### src/rtl/bcd2b_if.sv
// Handshake bundle between a BCD producer and the sequential BCD-to-binary converter.
// Valid/ready: a word transfers on a rising edge where in_valid and in_ready are both 1.
interface bcd2b_if #(
  parameter int DIGIT = 2,
  parameter int WIDTH = 7
);
  logic                 in_valid;
  logic [4*DIGIT-1:0]   BCD_code;
  logic                 in_ready;
  logic                 out_valid;
  logic [WIDTH-1:0]     Binary_code;
  logic                 err_digit;
  logic                 ovf;

  modport master (
    output in_valid, BCD_code,
    input  in_ready, out_valid, Binary_code, err_digit, ovf
  );

  modport slave (
    input  in_valid, BCD_code,
    output in_ready, out_valid, Binary_code, err_digit, ovf
  );
endinterface

### src/rtl/bcd2b_seq.sv
// Sequential BCD-to-binary converter using one reverse double-dabble step per cycle.
// Results are held for a single OUT cycle; a new word may be accepted in that same cycle.
module bcd2b_seq #(
  parameter int DIGIT = 2,
  parameter int WIDTH = 7
) (
  input  logic        clk,
  input  logic        rst_n,
  bcd2b_if.slave      bus,
  output logic [1:0]  state_dbg
);
  localparam int BW = 4 * DIGIT;
  localparam int TW = BW + WIDTH;
  localparam int CW = $clog2(WIDTH + 1);

  typedef enum logic [1:0] {
    IDLE = 2'd0,
    CONV = 2'd1,
    OUT  = 2'd2
  } state_t;

  state_t           state;
  logic [CW-1:0]    cnt;
  logic [TW-1:0]    work;
  logic [TW-1:0]    step_val;
  logic             err_r;
  logic             err_in;

  logic             in_ready_r;
  logic             out_valid_r;
  logic [WIDTH-1:0] bin_r;
  logic             err_o_r;
  logic             ovf_r;

  // Shift right, then pull each BCD field back into range (>=8 minus 3).
  always_comb begin
    step_val = work >> 1;
    for (int i = 0; i < DIGIT; i++) begin
      if (step_val[WIDTH+4*i +: 4] >= 4'd8)
        step_val[WIDTH+4*i +: 4] = step_val[WIDTH+4*i +: 4] - 4'd3;
    end
  end

  always_comb begin
    err_in = 1'b0;
    for (int i = 0; i < DIGIT; i++) begin
      err_in = err_in | (bus.BCD_code[4*i +: 4] > 4'd9);
    end
  end

  always_ff @(posedge clk or negedge rst_n) begin
    if (!rst_n) begin
      state       <= IDLE;
      cnt         <= '0;
      work        <= '0;
      err_r       <= 1'b0;
      in_ready_r  <= 1'b1;
      out_valid_r <= 1'b0;
      bin_r       <= '0;
      err_o_r     <= 1'b0;
      ovf_r       <= 1'b0;
    end else begin
      out_valid_r <= 1'b0;
      bin_r       <= '0;
      err_o_r     <= 1'b0;
      ovf_r       <= 1'b0;
      case (state)
        IDLE, OUT: begin
          if (bus.in_valid) begin
            work       <= {bus.BCD_code, {WIDTH{1'b0}}};
            cnt        <= '0;
            err_r      <= err_in;
            state      <= CONV;
            in_ready_r <= 1'b0;
          end else begin
            state      <= IDLE;
            in_ready_r <= 1'b1;
          end
        end
        CONV: begin
          work <= step_val;
          cnt  <= cnt + 1'b1;
          // Final step: results come from step_val so they line up with the OUT cycle.
          if (cnt == CW'(WIDTH - 1)) begin
            state       <= OUT;
            in_ready_r  <= 1'b1;
            out_valid_r <= 1'b1;
            if (err_r) begin
              err_o_r <= 1'b1;
            end else if (|step_val[TW-1:WIDTH]) begin
              ovf_r <= 1'b1;
              bin_r <= '1;
            end else begin
              bin_r <= step_val[WIDTH-1:0];
            end
          end
        end
        default: begin
          state      <= IDLE;
          in_ready_r <= 1'b1;
        end
      endcase
    end
  end

  assign bus.in_ready    = in_ready_r;
  assign bus.out_valid   = out_valid_r;
  assign bus.Binary_code = bin_r;
  assign bus.err_digit   = err_o_r;
  assign bus.ovf         = ovf_r;
  assign state_dbg       = state;

endmodule

### src/flat_wrapper.sv
// flat-port wrapper written by rule: the top's interface ports become plain ports
module bcd2b_seq_flat 
#(
  parameter int DIGIT = 2,
  parameter int WIDTH = 7
)
  (clk, rst_n, state_dbg, bus_in_valid, bus_BCD_code, bus_in_ready, bus_out_valid, bus_Binary_code, bus_err_digit, bus_ovf);
  bcd2b_if #(.DIGIT(DIGIT), .WIDTH(WIDTH)) bus_i ();
  input  logic clk;
  input  logic rst_n;
  output logic [1:0] state_dbg;
  input wire logic [$bits(bus_i.in_valid)-1:0] bus_in_valid;
  input wire logic [$bits(bus_i.BCD_code)-1:0] bus_BCD_code;
  output wire logic [$bits(bus_i.in_ready)-1:0] bus_in_ready;
  output wire logic [$bits(bus_i.out_valid)-1:0] bus_out_valid;
  output wire logic [$bits(bus_i.Binary_code)-1:0] bus_Binary_code;
  output wire logic [$bits(bus_i.err_digit)-1:0] bus_err_digit;
  output wire logic [$bits(bus_i.ovf)-1:0] bus_ovf;
  assign bus_i.in_valid = bus_in_valid;
  assign bus_i.BCD_code = bus_BCD_code;
  assign bus_in_ready = bus_i.in_ready;
  assign bus_out_valid = bus_i.out_valid;
  assign bus_Binary_code = bus_i.Binary_code;
  assign bus_err_digit = bus_i.err_digit;
  assign bus_ovf = bus_i.ovf;
  bcd2b_seq #(.DIGIT(DIGIT), .WIDTH(WIDTH)) u_core (.clk(clk), .rst_n(rst_n), .bus(bus_i), .state_dbg(state_dbg));
endmodule
### config.mk
export PLATFORM = asap7
export DESIGN_NAME = bcd2b_seq_flat
export DESIGN_NICKNAME = d
export VERILOG_FILES = /design/src/rtl/bcd2b_if.sv /design/src/rtl/bcd2b_seq.sv /design/src/flat_wrapper.sv
export SDC_FILE = /design/constraint.sdc
export NUM_CORES = 1
export LEC_CHECK = 0
export BUFFER_PORTS_ARGS = -buffer_cell BUFx2_ASAP7_75t_R
export CAP_MARGIN = 5
export CORE_MARGIN = 2
export CORE_UTILIZATION = 60
export CORNER = BC
export DETAILED_ROUTE_END_ITERATION = 10
export PLACE_DENSITY_LB_ADDON = 0.12
export SLEW_MARGIN = 20
export SYNTH_ARGS = -nofsm -noshare
export SYNTH_HDL_FRONTEND = slang
export SYNTH_SLANG_ARGS = --single-unit
### constraint.sdc
# times in ps, capacitances in fF
create_clock -name clk -period 210 [get_ports clk]
set_input_delay 21 -clock clk [delete_from_list [all_inputs] [get_ports clk]]
set_output_delay 21 -clock clk [all_outputs]
set_load 5 [all_outputs]
* Word-level counts from Yosys, hierarchy flattened
Index checks and enable logic that the tools add are counted.
Storage, ports and cells: register bits after elaboration 32, input port bits 11, output and inout bits 13
Cells by class: add/sub/neg operators 3, order comparisons 4, equal/unequal tests 5, mux-type cells 25, bitwise gates (word level) 1, reductions and logical operators 6
Operators by type and width (count):
- $pmux W15 S2 | 1
- $mux W7 | 4
- $mux W15 | 1
- $mux W1 | 12
- $gt A4 B4 Y1 const B | 2
- $mux W4 | 2
- $reduce_or A8 Y1 | 1
- $pmux W3 S2 | 1
- $ge A3 B4 Y1 const B | 1
- $ge A4 B4 Y1 const B | 1
- $pmux W2 S2 | 1
- $reduce_and A2 Y1 | 2
- $sub A3 B2 Y4 const B | 1
- $sub A4 B2 Y4 const B | 1
- $add A3 B1 Y3 const B | 1
- $eq A3 B3 Y1 const B | 1
- $mux W3 | 1
- $eq A2 B1 Y1 const B | 1
- $eq A2 B2 Y1 const B | 1
- $logic_not A2 Y1 | 1
- $mux W2 | 1
- $ne A2 B1 Y1 const B | 1
- $ne A2 B2 Y1 const B | 1
- $pmux W1 S2 | 1
- other kinds (3) | 3

* Logic depth before layout (Yosys ltp)
Gate-level depths: netlist (run 1).
depth after elaboration 7, gate-level depth with buffers 6, gate-level depth less buffers 4

* Worst setup path after synthesis (run 1)
Ideal clock, no wire load.
path type register to register, from register u_core.state[0] (netlist: u_core.state_dbg[0]), to register u_core.bin_r[0] (netlist: u_core.bus.Binary_code[0]), library setup time 15.3 ps, data arrival time 140.7 ps, slack 54.0 ps, cell stages (with the launch flop) 7, path buffers 2, clock period less this slack 156.0 ps, path through DFFASRHQNx1 > BUFx6f > INVx4 > BUFx6f > AND5x2 > NAND2x2 > AOI21x1
Between the ends: longest elaborated chain between the ends 2
Ends and longest elaborated chain:
- from (decl) | RTL line bcd2b_seq.sv:22 | state_t state;
- from (signal assigned) | RTL line bcd2b_seq.sv:53 | state <= IDLE;
- from (signal assigned) | RTL line bcd2b_seq.sv:73 | state <= CONV;
- from (signal assigned) | RTL line bcd2b_seq.sv:76 | state <= IDLE;
- $eq A2 B1 Y1 | RTL line bcd2b_seq.sv:67 | case (state)
- $mux W7 | RTL line bcd2b_seq.sv:67
- to (signal assigned) | RTL line bcd2b_seq.sv:94 | bin_r <= step_val[WIDTH-1:0];
- to (decl) | RTL line bcd2b_seq.sv:31 | logic [WIDTH-1:0] bin_r;
Every way passes these cells. A chain may end at the register's enable or synchronous reset.

* Worst setup path after layout (run 1)
from register u_core.state[0] (netlist: u_core.state_dbg[0]), to register u_core.work[7]
Between the ends: longest elaborated chain between the ends 4, elaborated cells between the ends (all ways) 8
Ends and longest elaborated chain:
- $eq A2 B2 Y1 or $logic_not A2 Y1 (tied branches) | RTL line bcd2b_seq.sv:67
- $reduce_or A2 Y1 | RTL line bcd2b_seq.sv:67
- $ne A2 B2 Y1 (no line) or $reduce_bool A2 Y1 (tied branches)
- $reduce_and A2 Y1 (no line)
- to (signal assigned) | RTL line bcd2b_seq.sv:70 | work <= {bus.BCD_code, {WIDTH{1'b0}}};
- to (signal assigned) | RTL line bcd2b_seq.sv:81 | work <= step_val;
- to (decl) | RTL line bcd2b_seq.sv:24 | logic [TW-1:0] work;
Several ways; a longest one is shown, not always the timed one.

==> impl_metrics.tcl, run 1 <==
set metrics [dict create \
    status "finished clean" \
    crit_slowest_cell "DFFASRHQNx1" \
    cts_made_buffers 5 \
    synth_comb_area_leader "compound AO/OA/AOI/OAI gates" \
    num_vias 1395 \
    worstSetupPathType "flip-flop to flip-flop" \
    clk_root_buffer_cell "BUFx2" \
    cts_buffer_depth 2 \
    avgSynthCellArea_um2 0.164 \
    wire_per_inst_um 1.62 \
    yosys.area_share.simple_pct 11.5 \
    synth_compound_area_share_pct 21.4 \
    cp.required_ps 233 \
    io_buffers 23 \
    synthAdderAreaFrac_pct 0 \
    rsz0062_at_grt "no" \
    m4_length_um 37 \
    finalSetupTns_ps 0 \
    layout-drive-gt1-share_pct 28.0 \
    clock.fmax_mhz 5440 \
    hold_viol 0 \
    final_common_cell "BUFx2" \
    power_density_mw_per_mm2 36800 \
    syn_area_um2 20.5 \
    worstSetupEndpointType "flip-flop" \
    dr.first_iter.drc_count 16 \
    power.switching_w 0.000376 \
    yosysSeqAreaShare_pct 57.2 \
    crit_chain "AND2x2 > AO21x1 > NOR2x1 > AO221x1" \
    swShare_pct 40.2 \
    dp_hpwl_um 283 \
    synthXorXnorAreaFrac_pct 1.56 \
    drv_cap 0 \
    pwr-share-seq_pct 41.2 \
    ios 24 \
    vdd.ir_drop.worst_uv 17900 \
    die_y_um 9.85 \
    dr.pass1.iters 4 \
    path_buf_inv 0 \
    fin_crit_ps 184 \
    final_cell_mix "BUFx2 (33), DFFASRHQNx1 (31), TIEHIx1 (31)" \
    die_x_um 9.85 \
    critPathLaunchType "flip-flop" \
    clock_latency_ps 37 \
    hold_slack_ps 4.68 \
    wl_m2_um 124 \
    grt_pass1_vias 1275 \
    critical-path-top-delay-family "flip-flops" \
    worst_slew_pin_slew_ps 99.7 \
    cts_repair_resize_count 0 \
    start_util_pct 62.7 \
    ys_types 26 \
    die-area_um2 97.0 \
    slowest_delay_ps 68 \
    synth-seq-cells 31 \
    drc 0 \
    clock_skew_ps 2.51 \
    grt_start_max_net_pins 32 \
    synthCells 125 \
    antenna_left 0 \
    cp_max_fo 9 \
    slew_headroom_pct 68.9 \
    crit_arrival_ps 207 \
    gr-total-overflow 0 \
    min_path_type "primary input to flip-flop" \
    clk_pin_slew_ps 19 \
    grt_usage_pct 4.80 \
    cts_tree "done" \
    viasPerCell 6.12 \
    grt_first_pass_wirelength_um 611 \
    diodes 0 \
    gp_congestion 0.528 \
    rows 21 \
    setup_violations 0 \
    clkPwrFrac_pct 16.7 \
    clock-sinks 31 \
    ys_warn_count 1 \
    p_leak_nw 10.2 \
    h-tree-depth 2 \
    wl_m3_um 192 \
    slew_violations 0 \
    drt-total-wl_um 370 \
    area_growth_syn_to_layout_pct 23.9 \
    internal_power_w 0.000560 \
    finalCritPeriodShare_pct 87.6 \
    final_nets 197 \
    share_comb_of_total_power_pct 42.1 \
    core_um2 32.8 \
]
==> worst register-to-register path, stage by stage (launching register included) <==
cell and delay (ps):
DFFASRHQNx1 68, AND2x2 36, AO21x1 39, NOR2x1 12, AO221x1 16
==> through the flow <==
step / setup slack, ps / area, um2 / instances / power [W] / utilization, %
after floorplan: 54.0 / 21.8 / 155 / 0.000741 / -
after global placement: 35.2 / 24.3 / 216 / 0.000772 / 74.2
after detailed placement: 32.0 / 24.3 / 216 / 0.000780 / 74.2
after CTS: 28.6 / 25.3 / 226 / 0.000935 / 77.2
after global routing: 25.6 / 25.4 / 228 / 0.000967 / 77.7
final: 26.1 / 25.4 / 228 / 0.000935 / 77.7
==> flip-flops by register name, indices dropped and copies added (netlist names) <==
register                flops
u_core.err_r                1
u_core.bus.out_valid        1
u_core.cnt                  3
u_core.bus.err_digit        1
u_core.work                14
u_core.bus.Binary_code      7
u_core.bus.ovf              1
u_core.bus.in_ready         1
u_core.state_dbg            2
==> cells in the mapped netlist <==
cell type / instances / share of area (%)
BUFx2: 2 / 0.71
AND4x1: 2 / 0.99
BUFx3: 1 / 0.43
TIEHIx1: 1 / 0.21
AOI221x1: 1 / 0.99
OAI22x1: 6 / 4.3
AND5x1: 1 / 0.57
AOI21x1: 7 / 4.0
NAND2x1: 2 / 0.85
NAND2x2: 1 / 0.71
DFFASRHQNx1: 31 / 57
NOR2x1: 3 / 1.3
BUFx6f: 2 / 1.4
AO32x1: 6 / 3.4
OA21x2: 5 / 2.5
AND3x1: 3 / 1.3
AND5x2: 1 / 1.4
AO21x1: 10 / 4.3
OR4x1: 2 / 0.99
OR3x1: 3 / 1.3
AND2x2: 5 / 2.1
AO221x1: 2 / 1.4
XOR2x2: 2 / 1.6
INVx1: 24 / 5.1
OA211x2: 1 / 0.57
INVx4: 1 / 0.43
==> metal layers <==
| layer | track usage (%) | vias up | part of all wire, % |
|---|---|---|---|
| M4 | 2.19 | 19 | 10 |
| M3 | 9.52 | 108 | 52 |
| M1 | - | 516 | - |
| M2 | 10.0 | 752 | 34 |
| M6 | 0 | 0 | 0 |
| M7 | 0 | - | 0 |
| M5 | 1.76 | 0 | 4.1 |
==> area by class of cell <==
cell class / count / area [um2]
Sequential cell: 31 / 11.8
Clock buffer: 7 / 0.773
Tap cell: 42 / 1.22
Fill cell: 169 / 7.32
Multi-Input combinational cell: 63 / 7.07
Inverter: 25 / 1.14
Tie cell: 31 / 1.36
Timing Repair Buffer: 29 / 2.13
==> final timing paths <==
path                                         to  slack [ps]                start  cells past startpoint
max                              u_core.work[7]          26  u_core.state_dbg[0]                      4
min                             u_core.work[14]           5         bus_in_valid                      2
max reg2reg                      u_core.work[7]          26  u_core.state_dbg[0]                      4
min reg2reg                      u_core.work[1]          42       u_core.work[1]                      1
max in group asynchronous   u_core.bus.in_ready         157                rst_n                      2
min in group asynchronous  u_core.bus.out_valid          10                rst_n                      2
==> timing repair <==
item,CTS,global route
setup buffers,0,0
endpoints found under the hold margin,18,2
hold buffers,3,2
setup endpoints to repair,0,0
==> power groups by stage <==
stage,Combinational (W),Sequential [W],Clock (W)
6_report,0.000393,0.000385,0.000156
5_1_grt,0.000411,0.000390,0.000166
4_1_cts,0.000393,0.000384,0.000158
3_5_place_dp,0.000390,0.000391,0
3_3_place_gp,0.000384,0.000388,0
2_1_floorplan,0.000373,0.000367,0
==> cells by family (layout without fill, tap and decap cells) <==
logic type / count (synthesis) / after routing
XOR/XNOR: 2 / 2
AO/OA/AOI/OAI: 38 / 38
other: 1 / 31
AND/OR/NAND/NOR: 23 / 23
flip-flops: 31 / 31
buffers and inverters: 30 / 61
(Power assumes the default switching activity.)
==> run 2, diff against run 1 <==
- CORE_UTILIZATION: 60 -> 30
- PLACE_DENSITY: default -> 0.55
- PLACE_DENSITY_LB_ADDON: 0.12 -> default
==> impl_metrics.tcl, run 2 (same netlist as run 1, synthesis figures left out) <==
set metrics [dict create \
    die_y_um 12.3 \
    hp-start "bus_in_valid" \
    hold_viol 0 \
    drc 0 \
    hold_slack_ps 4.21 \
    fill_cells 327 \
    cts_tree "done" \
    clock_skew_ps 2.47 \
    crit_slowest_cell "DFFASRHQNx1" \
    h-tree-depth 2 \
    io_buffers 23 \
    fin_util_pct 39.2 \
    slew_violations 0 \
    worst_slew_pin_slew_ps 66.8 \
    cts_repair_resize_count 0 \
    min_path_type "primary input to flip-flop" \
    gr-total-overflow 0 \
    viasPerCell 5.59 \
    wire_per_inst_um 1.50 \
    start_util_pct 30.9 \
    grt_start_max_net_pins 23 \
    final_cell_mix "BUFx2 (34), DFFASRHQNx1 (31), TIEHIx1 (31)" \
    path_buf_inv 0 \
    gp_congestion 0.515 \
    largest_register_ffs 14 \
    clock_latency_ps 36 \
    drv_cap 0 \
    ios 24 \
    cp_max_fo 9 \
    finalSetupTns_ps 0 \
    cts_made_buffers 5 \
    clock-sinks 31 \
    worstSetupPathType "flip-flop to flip-flop" \
    grt_usage_pct 3.08 \
    power_density_mw_per_mm2 35700 \
    rsz0062_at_grt "no" \
    dr.pass1.iters 2 \
    final_nets 198 \
    p_leak_nw 10.1 \
    die_x_um 12.3 \
    postLayoutSetupSlackWorst_ps 28.2 \
    worstSetupEndpointType "flip-flop" \
    clk_root_buffer_cell "BUFx2" \
    vdd.ir_drop.worst_uv 5700 \
    num_vias 1381 \
    final_common_cell "BUFx2" \
    clk_pin_slew_ps 20 \
    r2r_setup_slack_ps 28 \
    area_growth_syn_to_layout_pct 26.8 \
    drt-total-wl_um 371 \
    antenna_left 0 \
    critPathLaunchType "flip-flop" \
    rr_worst_depth 4 \
    cts_buffer_depth 2 \
    crit_chain "AND2x2 > AO21x1 > NOR2x1 > AO221x1" \
    dp_slack_ps 31.9 \
    final_cells 247 \
    fin_crit_ps 182 \
    hold_end "u_core.work[14]" \
    die-area_um2 151 \
    grt_first_pass_wirelength_um 594 \
    finalCritPeriodShare_pct 86.6 \
    clock.fmax_mhz 5500 \
    core_um2 66.5 \
    hold_depth 2 \
    dp_hpwl_um 286 \
    rows 30 \
    dp_cells 234 \
    slew_headroom_pct 79.1 \
    grt_pass1_vias 1231 \
    diodes 0 \
    dr.first_iter.drc_count 44 \
    r2r_end "u_core.work[7]" \
    slowest_delay_ps 68 \
    reg2reg_from "u_core.state_dbg[0]" \
    critical-path-top-delay-family "flip-flops" \
    status "finished clean" \
    top_register "u_core.work" \
    layout-drive-gt1-share_pct 28.3 \
    setup_violations 0 \
    crit_arrival_ps 206 \
    cp.required_ps 235 \
]
-- run 2: cell count changes in the layout (fill, tap and decap cells not counted) --
cell,delta
BUFx2,+1
-- run 2: timing repair --
| action | CTS | global route |
|---|---|---|
| setup endpoints to repair | 0 | 0 |
| hold endpoints to repair | 12 | 1 |
| setup buffers | 0 | 0 |
| hold buffers | 5 | 1 |
-- run 2: routing by layer --
| metal | vias to the layer above | global-route usage, % | wire (um) |
|---|---|---|---|
| M1 | 518 | - | - |
| M2 | 762 | 6.91 | 147 |
| M3 | 90 | 5.31 | 161 |
| M4 | 11 | 2.14 | 54 |
| M5 | 0 | 0.840 | 8 |
| M6 | 0 | 0 | 0 |
| M7 | - | 0 | 0 |
-- run 2: how the worst max path moves through the flow --
stage | cells past startpoint | slack (ps) | end | startpoint
2_1_floorplan | 6 | 54 | u_core.bus.Binary_code[0] | u_core.state_dbg[0]
3_3_place_gp | 4 | 33 | u_core.work[7] | u_core.state_dbg[0]
3_5_place_dp | 4 | 32 | u_core.work[7] | u_core.state_dbg[0]
4_1_cts | 4 | 29 | u_core.work[7] | u_core.state_dbg[0]
5_1_grt | 4 | 24 | u_core.work[7] | u_core.state_dbg[0]
6_report | 4 | 28 | u_core.work[7] | u_core.state_dbg[0]
-- run 2: per-stage QoR --
step	total power [W]	area (um2)
2_1_floorplan	0.000741	21.8
3_3_place_gp	0.000778	24.8
3_5_place_dp	0.000777	24.8
4_1_cts	0.000934	26.0
5_1_grt	0.000967	26.0
6_report	0.000930	26.0
-- run 2: power breakdown --
group / total [W] / switching (W) / internal (W)
registers: 0.000385 / 0.0000913 / 0.000293
clock network: 0.000159 / 0.0000738 / 0.0000853
logic: 0.000387 / 0.000207 / 0.000180
total: 0.000930 / 0.000372 / 0.000558
-- run 2: final cells by class --
class	count	area (um2)	share of cell area (%)
clock buffer	7	0.773	2.97
inverter	25	1.14	4.37
multi-input combinational	63	7.07	27.2
sequential	31	11.8	45.1
tap	60	1.75	6.72
tie	31	1.36	5.21
timing repair buffer	30	2.20	8.45
